==> src/rtl/sequential_divider.sv <==
// Four-bit unsigned restoring divider, one quotient bit per clock, start/done handshake.
// Optional divide-by-zero early exit and dbz flag: define SEQDIV_DBZ_FLAG_EN.
module sequential_divider (
  input  logic       clk,
  input  logic       reset,
  input  logic       start,
  input  logic [3:0] a,
  input  logic [3:0] b,
  output logic       busy,
  output logic       done,
  output logic [3:0] quotient,
  output logic [3:0] remainder
`ifdef SEQDIV_DBZ_FLAG_EN
  ,
  output logic       dbz
`endif
);

  typedef enum logic [1:0] {
    S_IDLE = 2'd0,
    S_RUN  = 2'd1
`ifdef SEQDIV_DBZ_FLAG_EN
    ,
    S_DBZ  = 2'd2
`endif
  } state_e;

  state_e      state_q, state_d;
  logic [3:0]  dvd_q, dvd_d;
  logic [3:0]  dvs_q, dvs_d;
  logic [4:0]  p_q, p_d;
  logic [3:0]  qsr_q, qsr_d;
  logic [1:0]  cnt_q, cnt_d;
  logic        busy_q, busy_d;
  logic        done_q, done_d;
  logic [3:0]  quo_q, quo_d;
  logic [3:0]  rem_q, rem_d;
`ifdef SEQDIV_DBZ_FLAG_EN
  logic        dbz_q, dbz_d;
`endif

  logic [4:0]  p_shift;
  logic [5:0]  diff;
  logic [4:0]  p_step;
  logic [3:0]  qsr_step;
  logic        unused_p_msb;

  // P < b after every step, so only P[3:0] ever feeds the next shift.
  assign unused_p_msb = p_q[4];
  assign p_shift      = {p_q[3:0], dvd_q[cnt_q]};
  assign diff         = {1'b0, p_shift} - {2'b00, dvs_q};

  always_comb begin
    qsr_step        = qsr_q;
    qsr_step[cnt_q] = ~diff[5];
    p_step          = diff[5] ? p_shift : diff[4:0];
  end

  // State register
  always_ff @(posedge clk or posedge reset) begin
    if (reset) state_q <= S_IDLE;
    else       state_q <= state_d;
  end

  // Next-state logic
  always_comb begin
    state_d = state_q;
    case (state_q)
      S_IDLE: begin
        if (start) begin
`ifdef SEQDIV_DBZ_FLAG_EN
          if (b == 4'd0) state_d = S_DBZ;
          else           state_d = S_RUN;
`else
          state_d = S_RUN;
`endif
        end
      end
      S_RUN:   if (cnt_q == 2'd0) state_d = S_IDLE;
`ifdef SEQDIV_DBZ_FLAG_EN
      S_DBZ:   state_d = S_IDLE;
`endif
      default: state_d = S_IDLE;
    endcase
  end

  // Output / datapath next-values; every output is a register fed from here
  always_comb begin
    dvd_d  = dvd_q;
    dvs_d  = dvs_q;
    p_d    = p_q;
    qsr_d  = qsr_q;
    cnt_d  = cnt_q;
    done_d = 1'b0;
    quo_d  = quo_q;
    rem_d  = rem_q;
`ifdef SEQDIV_DBZ_FLAG_EN
    dbz_d  = dbz_q;
`endif
    busy_d = (state_d == S_RUN);
    case (state_q)
      S_IDLE: begin
        if (start) begin
          dvd_d = a;
          dvs_d = b;
          p_d   = '0;
          qsr_d = '0;
          cnt_d = 2'd3;
`ifdef SEQDIV_DBZ_FLAG_EN
          dbz_d = 1'b0;
`endif
        end
      end
      S_RUN: begin
        p_d   = p_step;
        qsr_d = qsr_step;
        cnt_d = cnt_q - 2'd1;
        if (cnt_q == 2'd0) begin
          quo_d  = qsr_step;
          rem_d  = p_step[3:0];
          done_d = 1'b1;
        end
      end
`ifdef SEQDIV_DBZ_FLAG_EN
      S_DBZ: begin
        quo_d  = '1;
        rem_d  = dvd_q;
        dbz_d  = 1'b1;
        done_d = 1'b1;
      end
`endif
      default: ;
    endcase
  end

  always_ff @(posedge clk or posedge reset) begin
    if (reset) begin
      dvd_q  <= '0;
      dvs_q  <= '0;
      p_q    <= '0;
      qsr_q  <= '0;
      cnt_q  <= '0;
      busy_q <= 1'b0;
      done_q <= 1'b0;
      quo_q  <= '0;
      rem_q  <= '0;
`ifdef SEQDIV_DBZ_FLAG_EN
      dbz_q  <= 1'b0;
`endif
    end else begin
      dvd_q  <= dvd_d;
      dvs_q  <= dvs_d;
      p_q    <= p_d;
      qsr_q  <= qsr_d;
      cnt_q  <= cnt_d;
      busy_q <= busy_d;
      done_q <= done_d;
      quo_q  <= quo_d;
      rem_q  <= rem_d;
`ifdef SEQDIV_DBZ_FLAG_EN
      dbz_q  <= dbz_d;
`endif
    end
  end

  assign busy      = busy_q;
  assign done      = done_q;
  assign quotient  = quo_q;
  assign remainder = rem_q;
`ifdef SEQDIV_DBZ_FLAG_EN
  assign dbz       = dbz_q;
`endif

endmodule

==> config.mk <==
export PLATFORM = asap7
export DESIGN_NAME = sequential_divider
export DESIGN_NICKNAME = d
export VERILOG_FILES = /design/src/rtl/sequential_divider.sv
export SDC_FILE = /design/constraint.sdc
export NUM_CORES = 1
export LEC_CHECK = 0
export BUFFER_PORTS_ARGS = -buffer_cell BUFx2_ASAP7_75t_R
export CORE_ASPECT_RATIO = 0.7
export CORE_UTILIZATION = 64
export CORNER = BC
export CTS_BUF_LIST = BUFx4_ASAP7_75t_R BUFx8_ASAP7_75t_R
export CTS_CLUSTER_DIAMETER = 50
export DETAILED_ROUTE_END_ITERATION = 8
export GPL_TIMING_DRIVEN = 0
export PLACE_DENSITY_LB_ADDON = 0.15
export REMOVE_ABC_BUFFERS = 1
export SYNTH_ARGS = -nofsm -noshare
export SYNTH_HDL_FRONTEND = slang
export SYNTH_SLANG_ARGS = --single-unit
==> constraint.sdc <==
# times in ps, capacitances in fF
create_clock -name clk -period 350 [get_ports clk]
set_clock_uncertainty 10 [all_clocks]
set_input_delay 52.5 -clock clk [delete_from_list [all_inputs] [get_ports clk]]
set_output_delay 52.5 -clock clk [all_outputs]
set_load 3 [all_outputs]
==> reports/results.env, run 1 <==
RUN_STATUS='finished clean'
PIN_COUNT=21
POSTSYNTHCELLCOUNT=170
PLACEMENT.IO_BUFFERS=20
WORST_SLEW_MARGIN_REL=0.502
PLACED_CELLS=245
DIEAREA_UM2=65.4
FINAL-SETUP-VIOL-COUNT=0
ROUTABILITYCONGESTION=0.509
TIMING.FMAX_MHz=3510
COUNT_OF_NETS_LEFT_WITH_ANTENNA_VIOLATIONS_AFTER_DETAIL_ROUTING=0
HIGHEST-SIGNAL-LAYER='M5'
HOLD_VIOL=0
SYNTHARSTFLOPSHARE=1.00
PROPORTION_OF_SYNTHESIZED_CHIP_AREA_IN_SEQUENTIAL_CELLS=0.435
POST_CTS_RESIZE_COUNT=0
FP-ROW-COUNT=18
CRIT_REQUIRED_PS=369
TIMING.CRITICAL_PATH.FANOUT_MAX=18
FILL_CELL_COUNT=183
FINAL.PERIOD_UTILIZATION=0.815
WORSTMARGINPINSLEW_PS=159
VIA_COUNT_OF_THE_FIRST_GLOBAL_ROUTING_PASS=1447
YOSYS.CELL_TYPES.COUNT=33
MAXSLEWVIOLCOUNT=0
HOLDCRITPATHCLASS='input port to flip-flop'
INITIAL_UTILIZATION=0.674
DETAIL_ROUTE.WIRELENGTH.M2_UM=141
SETUP.WORST_PATH.CLASS='flip-flop to flip-flop'
DRTITER0DRC=58
CTS.SINKS=27
RSZ0062_AT_GRT='no'
CLK_ROOT_BUFFER_CELL='BUFx4_ASAP7_75t_R'
M3_WL_UM=180
ENDPOINT_KIND='flip-flop'
LEAKAGEPOWER_uW=0.0136
FRACTION_OF_FINAL_LAYOUT_CELLS_SIZED_BEYOND_DRIVE_STRENGTH_1=0.300
YS_FF_LATCH=27
PWR_DENSITY_mW_PER_MM2=31800
MIN_PERIOD_PS=285
NUM_VIAS=1649
SETUP_SLACK_PS=64.8
GRT-OVFL-TOTAL=0
DPL_WORST_SLACK_PS=69.8
DRCVIOLATIONCOUNT=0
ROUTED_WIRELENGTH_UM=381
TIMING.CRITICAL_PATH.ARRIVAL_PS=304
POST_SYNTHESIS_CELL_AREA_UM2=23.5
CTS.HOLD.BUFFERS_ADDED=0
ROUTED_WIRE_LENGTH_PER_INSTANCE_UM=1.53
LAYOUT-AREA-OVERHEAD-VS-SYNTH_PCT=14.1
NON_FILLER_INSTANCE_COUNT_AFTER_LAYOUT=249
SYNTH_WARN=1
MAX_CAP_VIOL_COUNT=0
DIEWIDTH_UM=9.25
CTS-HTREE-LEVELS=1
ROUTE.DETAILED.VIAS_PER_INST=6.62
WL_M4_UM=51
DETAIL_ROUTE.FIRST_PASS.ITERATIONS=2
DETAILED_PLACE_HPWL_UM=287
GRT_USAGE=0.0757
SYNTH.AVG_CELL_AREA_UM2=0.138
GRT_MAX_DEGREE=28
POST_CTS_REPAIR_TIMING_SETUP_BUFFER_COUNT=0
NUM-NETS-FINAL=226
CTS.PATH.MAX_BUFFERS=2
WORST_SETUP_HOLD_PATH_CLK_SLEW_PS=20
DOMINANTREGCELLSYNTH='DFFASRHQNx1_ASAP7_75t_R'
DIE_Y_UM=7.07
CLK_LATENCY_PS=41
TRITONCTS='done'
GLOBAL_ROUTE_WIRE_LENGTH_BEFORE_REPAIR_UM=644
STARTPOINT_TYPE='flip-flop'
VDD_IR_DROP_MAX_mV=6.86
COREAREA_UM2=34.9
SETUP-TNS-FINAL_PS=0
ANTENNA_CELLS=0
CTS_MADE_BUFFERS=3
-- through the flow --
step	hold WS, ps	instance area, µm²	total power (µW)	utilization
2_1_floorplan	35.3	23.9	718	-
5_1_grt	13.1	26.8	878	0.769
4_1_cts	14.0	26.8	849	0.769
3_3_place_gp	36.8	26.4	777	0.757
6_report	13.7	26.8	853	0.769
3_5_place_dp	37.6	26.4	789	0.757
-- synthesized netlist by cell type (3+ instances only) --
cell	n	area share
AND2x2_ASAP7_75t_R	8	0.030
OA211x2_ASAP7_75t_R	4	0.020
NAND2x1_ASAP7_75t_R	18	0.067
NOR2x1_ASAP7_75t_R	4	0.015
OR4x1_ASAP7_75t_R	4	0.017
AND4x1_ASAP7_75t_R	4	0.017
OR3x1_ASAP7_75t_R	9	0.033
OR5x1_ASAP7_75t_R	3	0.015
OAI21x1_ASAP7_75t_R	4	0.020
AO21x1_ASAP7_75t_R	10	0.037
AND3x1_ASAP7_75t_R	9	0.033
INVx1_ASAP7_75t_R	24	0.045
OA21x2_ASAP7_75t_R	13	0.056
DFFASRHQNx1_ASAP7_75t_R	27	0.44
BUFx4f_ASAP7_75t_R	3	0.015
XNOR2x2_ASAP7_75t_R	3	0.020
-- worst max-delay path, stage by stage (launching register included) --
cell and delay, ps:
DFFASRHQNx1_ASAP7_75t_R 86, OR3x1_ASAP7_75t_R 49, INVx1_ASAP7_75t_R 50, OA211x2_ASAP7_75t_R 47
AO21x1_ASAP7_75t_R 19, NOR3x1_ASAP7_75t_R 10
-- cells by family after synthesis --
group           after synthesis  synth area share
simple gates                 67             0.268
compound gates               36             0.169
buf+inv                      32            0.0781
flops                        27             0.435
xor+xnor                      4            0.0273
fa+ha+maj                     3            0.0198
other cells                   1           0.00186
-- report_power, final --
part           internal, µW  leakage [µW]  switching [µW]  total, µW
Combinational           262        0.0101             262        525
Clock                  27.5      0.000304            33.2       60.7
Sequential              202       0.00319            65.8        267
Total                   491        0.0136             361        853
-- state kept, by name (all words and copies together) (netlist names) --
register / cells
done: 1
remainder: 4
p_q: 4
dvd_q: 4
dvs_q: 4
qsr_q: 3
state_q: 1
cnt_q: 2
quotient: 4
-- area by class of cell --
| cell class | instances | area (µm²) | area share |
|---|---|---|---|
| Sequential cell | 27 | 10.2 | 0.381 |
| Tie cell | 27 | 1.18 | 0.0440 |
| Inverter | 25 | 1.11 | 0.0413 |
| Timing Repair Buffer | 20 | 1.46 | 0.0543 |
| Clock buffer | 4 | 0.408 | 0.0152 |
| Tap cell | 36 | 1.05 | 0.0391 |
| Multi-Input combinational cell | 110 | 11.4 | 0.425 |
-- cells in the final DEF, fill, tap and decap left out --
master,Yosys,routed
AND2x2_ASAP7_75t_R,8,8
AND3x1_ASAP7_75t_R,9,9
AND4x1_ASAP7_75t_R,4,4
AND5x1_ASAP7_75t_R,1,1
AO21x1_ASAP7_75t_R,10,10
AO31x2_ASAP7_75t_R,2,2
AO32x1_ASAP7_75t_R,1,1
AOI21x1_ASAP7_75t_R,1,1
BUFx2_ASAP7_75t_R,2,20
BUFx4_ASAP7_75t_R,0,4
DFFASRHQNx1_ASAP7_75t_R,27,27
FAx1_ASAP7_75t_R,1,1
INVx1_ASAP7_75t_R,24,24
INVx2_ASAP7_75t_R,1,1
MAJx2_ASAP7_75t_R,2,2
NAND2x1_ASAP7_75t_R,18,18
NOR2x1_ASAP7_75t_R,4,4
NOR3x1_ASAP7_75t_R,2,2
OA211x2_ASAP7_75t_R,4,4
OA21x2_ASAP7_75t_R,13,13
OA22x2_ASAP7_75t_R,1,1
OAI21x1_ASAP7_75t_R,4,4
OR2x2_ASAP7_75t_R,2,2
OR3x1_ASAP7_75t_R,9,9
OR3x2_ASAP7_75t_R,2,2
OR3x4_ASAP7_75t_R,1,1
OR4x1_ASAP7_75t_R,4,4
OR5x1_ASAP7_75t_R,3,3
TIEHIx1_ASAP7_75t_R,1,27
XNOR2x2_ASAP7_75t_R,3,3
XOR2x2_ASAP7_75t_R,1,1
-- final timing paths --
check                                startpoint                       end  slack [ps]  cells after the start
max                        state_q[0]$_DFF_PP0_  remainder[0]$_DFFE_PP0P_          65                      5
min                                        a[0]      dvd_q[0]$_DFFE_PP0P_          14                      2
max reg2reg                state_q[0]$_DFF_PP0_  remainder[0]$_DFFE_PP0P_          65                      5
min reg2reg                qsr_q[2]$_DFFE_PP0P_   quotient[2]$_DFFE_PP0P_          38                      2
max in group asynchronous                 reset      state_q[0]$_DFF_PP0_         266                      2
min in group asynchronous                 reset      dvd_q[1]$_DFFE_PP0P_          39                      2
-- routing by layer --
| layer | global-route usage | vias to the layer above |
|---|---|---|
| M1 | - | 631 |
| M2 | 0.182 | 865 |
| M3 | 0.143 | 135 |
| M4 | 0.0346 | 18 |
| M5 | 0.0114 | 0 |
| M6 | 0 | 0 |
| M7 | 0 | - |
No activity file was read; power rests on OpenSTA's default activity.
==> run 2: changes to the inputs <==
--- a/config.mk
+++ b/config.mk
@@ -7,7 +7,7 @@
 export LEC_CHECK = 0
 export BUFFER_PORTS_ARGS = -buffer_cell BUFx2_ASAP7_75t_R
 export CORE_ASPECT_RATIO = 0.7
-export CORE_UTILIZATION = 64
+export CORE_UTILIZATION = 60
 export CORNER = BC
 export CTS_BUF_LIST = BUFx4_ASAP7_75t_R BUFx8_ASAP7_75t_R
 export CTS_CLUSTER_DIAMETER = 50
==> constraint.sdc (replaced) <==
# times in ps, capacitances in fF
create_clock -name clk -period 270 [get_ports clk]
set_clock_uncertainty 10 [all_clocks]
set_input_delay 40.5 -clock clk [delete_from_list [all_inputs] [get_ports clk]]
set_output_delay 40.5 -clock clk [all_outputs]
set_load 3 [all_outputs]
==> reports/results.env, run 2 (synthesis results as in run 1) <==
ANTENNA_CELLS=0  # unchanged
ROUTE.DETAILED.VIAS_PER_INST=6.45  # was 6.62
ROUTED_WIRE_LENGTH_PER_INSTANCE_UM=1.51  # was 1.53 µm
R2R_END='remainder[0]$_DFFE_PP0P_'  # unchanged
RUN_STATUS='finished clean'  # unchanged
COUNT_OF_NETS_LEFT_WITH_ANTENNA_VIOLATIONS_AFTER_DETAIL_ROUTING=0  # unchanged
NUM-NETS-FINAL=226  # unchanged
FINAL-SETUP-VIOL-COUNT=0  # unchanged
REG2REG_SLACK_PS=8  # was 65 ps
ROUTED_WIRELENGTH_UM=378  # was 381 µm
FP-ROW-COUNT=19  # was 18
CTS_MADE_BUFFERS=3  # unchanged
STARTPOINT_TYPE='flip-flop'  # unchanged
PWR_DENSITY_mW_PER_MM2=40900  # was 31800 mW/mm²
LAYOUT-AREA-OVERHEAD-VS-SYNTH_PCT=14.4  # was 14.1%
CLK_LATENCY_PS=40  # was 41 ps
CLK_ROOT_BUFFER_CELL='BUFx4_ASAP7_75t_R'  # unchanged
POST-ROUTE-CELL-AREA_UM2=26.9  # was 26.8 µm²
FINAL.PERIOD_UTILIZATION=0.971  # was 0.815
LEAKAGEPOWER_uW=0.0136  # about the same
RSZ0062_AT_GRT='no'  # unchanged
HOLDCRITPATHCLASS='input port to flip-flop'  # unchanged
MIN_PERIOD_PS=262  # was 285 ps
PLACEDINSTANCEAREA_UM2=26.5  # was 26.4 µm²
DIEAREA_UM2=68.6  # was 65.4 µm²
CTS.PATH.MAX_BUFFERS=2  # unchanged
NUM_VIAS=1619  # was 1649
ROUTABILITYCONGESTION=0.526  # was 0.509
DIE_Y_UM=7.24  # was 7.07 µm
GRT_USAGE=0.0709  # was 0.0757
SETUP.WORST_PATH.CLASS='flip-flop to flip-flop'  # unchanged
WORST_SETUP_PATH_STARTPOINT='state_q[0]$_DFF_PP0_'  # unchanged
TIMING.FMAX_MHz=3810  # was 3510 MHz
NON_FILLER_INSTANCE_COUNT_AFTER_LAYOUT=251  # was 249
WORST_R2R_STARTPOINT='state_q[0]$_DFF_PP0_'  # unchanged
DIEWIDTH_UM=9.48  # was 9.25 µm
TOTAL_POWER_uW=1100  # was 853 µW
CRIT_REQUIRED_PS=288  # was 369 ps
WORST_SETUP_PATH_ENDPOINT='remainder[0]$_DFFE_PP0P_'  # unchanged
PIN_COUNT=21  # unchanged
FRACTION_OF_FINAL_LAYOUT_CELLS_SIZED_BEYOND_DRIVE_STRENGTH_1=0.305  # was 0.300
HOLD_VIOL=0  # unchanged
VDD_IR_DROP_MAX_mV=10.7  # was 6.86 mV
DETAIL_ROUTE.FIRST_PASS.ITERATIONS=2  # unchanged
MAX_CAP_VIOL_COUNT=0  # unchanged
HOLDCRITSTARTPOINT='b[3]'  # was a[0]
SETUP-TNS-FINAL_PS=0  # unchanged
WORST_SETUP_HOLD_PATH_CLK_SLEW_PS=20  # about the same
DETAILED_PLACE_HPWL_UM=286  # was 287 µm
DRCVIOLATIONCOUNT=0  # unchanged
INITIAL_UTILIZATION=0.615  # was 0.674
PLACED_CELLS=247  # was 245
GRT_MAX_DEGREE=28  # unchanged
POST_CTS_REPAIR_TIMING_SETUP_BUFFER_COUNT=0  # unchanged
CTS-HTREE-LEVELS=1  # unchanged
R2R_CELLS=5  # unchanged
GRT-OVFL-TOTAL=0  # unchanged
DRTITER0DRC=42  # was 58
TIMING.CRITICAL_PATH.FANOUT_MAX=18  # unchanged
COREAREA_UM2=38.2  # was 34.9 µm²
MOST-COMMON-LAYOUT-CELLS='DFFASRHQNx1_ASAP7_75t_R (27), TIEHIx1_ASAP7_75t_R (27), INVx1_ASAP7_75t_R (23), BUFx2_ASAP7_75t_R (20), NAND2x1_ASAP7_75t_R (18)'  # was DFFASRHQNx1_ASAP7_75t_R (27), TIEHIx1_ASAP7_75t_R (27), INVx1_ASAP7_75t_R (24), BUFx2_ASAP7_75t_R (20), NAND2x1_ASAP7_75t_R (18)
MAXSLEWVIOLCOUNT=0  # unchanged
CTS.SINKS=27  # unchanged
GLOBAL_ROUTE_WIRE_LENGTH_BEFORE_REPAIR_UM=636  # was 644 µm
TIMING.CRITICAL_PATH.ARRIVAL_PS=280  # was 304 ps
WORST_SLEW_MARGIN_REL=0.488  # was 0.502
VIA_COUNT_OF_THE_FIRST_GLOBAL_ROUTING_PASS=1520  # was 1447
ENDPOINT_KIND='flip-flop'  # unchanged
PLACEMENT.IO_BUFFERS=20  # unchanged
TRITONCTS='done'  # unchanged
WORSTMARGINPINSLEW_PS=164  # was 159 ps
run 2: cell count changes in the layout (fill, tap and decap cells not counted):
| cell | delta |
|---|---|
| INVx1_ASAP7_75t_R | -1 |
| INVx2_ASAP7_75t_R | +1 |
run 2: area by class of cell:
class / count / area (µm²)
Fill cell: 216 / 11.3
Multi-Input combinational cell: 110 / 11.4
Timing Repair Buffer: 20 / 1.46
Inverter: 25 / 1.12
Clock buffer: 4 / 0.408
Tap cell: 38 / 1.11
Sequential cell: 27 / 10.2
Tie cell: 27 / 1.18
run 2: worst max-delay path: stages (launching register included):
cell	delay [ps]
DFFASRHQNx1_ASAP7_75t_R	86
OR3x1_ASAP7_75t_R	50
INVx2_ASAP7_75t_R	33
OA211x2_ASAP7_75t_R	40
AO21x1_ASAP7_75t_R	18
NOR3x1_ASAP7_75t_R	10
run 2: where the power goes:
| group | internal (µW) | switching (µW) |
|---|---|---|
| Clock | 35.6 | 42.7 |
| Sequential | 262 | 84.8 |
| Combinational | 340 | 337 |
run 2: layer usage:
layer | vias up | part of all wire | wire length (µm) | track usage
M3 | 113 | 0.49 | 184 | 0.146
M5 | 0 | 0.0079 | 3 | 0.00979
M4 | 7 | 0.12 | 47 | 0.0313
M7 | - | 0 | 0 | 0
M1 | 631 | - | - | -
M2 | 868 | 0.38 | 142 | 0.160
M6 | 0 | 0 | 0 | 0
run 2: worst min path at each step:
stage          cells past startpoint                       end
3_5_place_dp                       2  remainder[1]$_DFFE_PP0P_
4_1_cts                            2      dvd_q[2]$_DFFE_PP0P_
3_3_place_gp                       2      qsr_q[3]$_DFFE_PP0P_
6_report                           2      dvs_q[3]$_DFFE_PP0P_
5_1_grt                            2      dvd_q[0]$_DFFE_PP0P_
2_1_floorplan                      2      qsr_q[3]$_DFFE_PP0P_
run 2: metrics by stage:
step           hold WS [ps]  utilization  setup slack (ps)
2_1_floorplan          35.3            -              15.5
3_5_place_dp           37.3        0.693             -9.92
4_1_cts                1.95        0.704              9.21
5_1_grt                1.03        0.704              1.91
6_report               1.69        0.704              7.86
3_3_place_gp           36.8        0.693             -8.94
run 2: what timing repair did:
action	CTS	global route
hold endpoints to repair	0	0
gates resized for setup	1	0
hold buffers	0	0
endpoints found under the setup margin	2	0
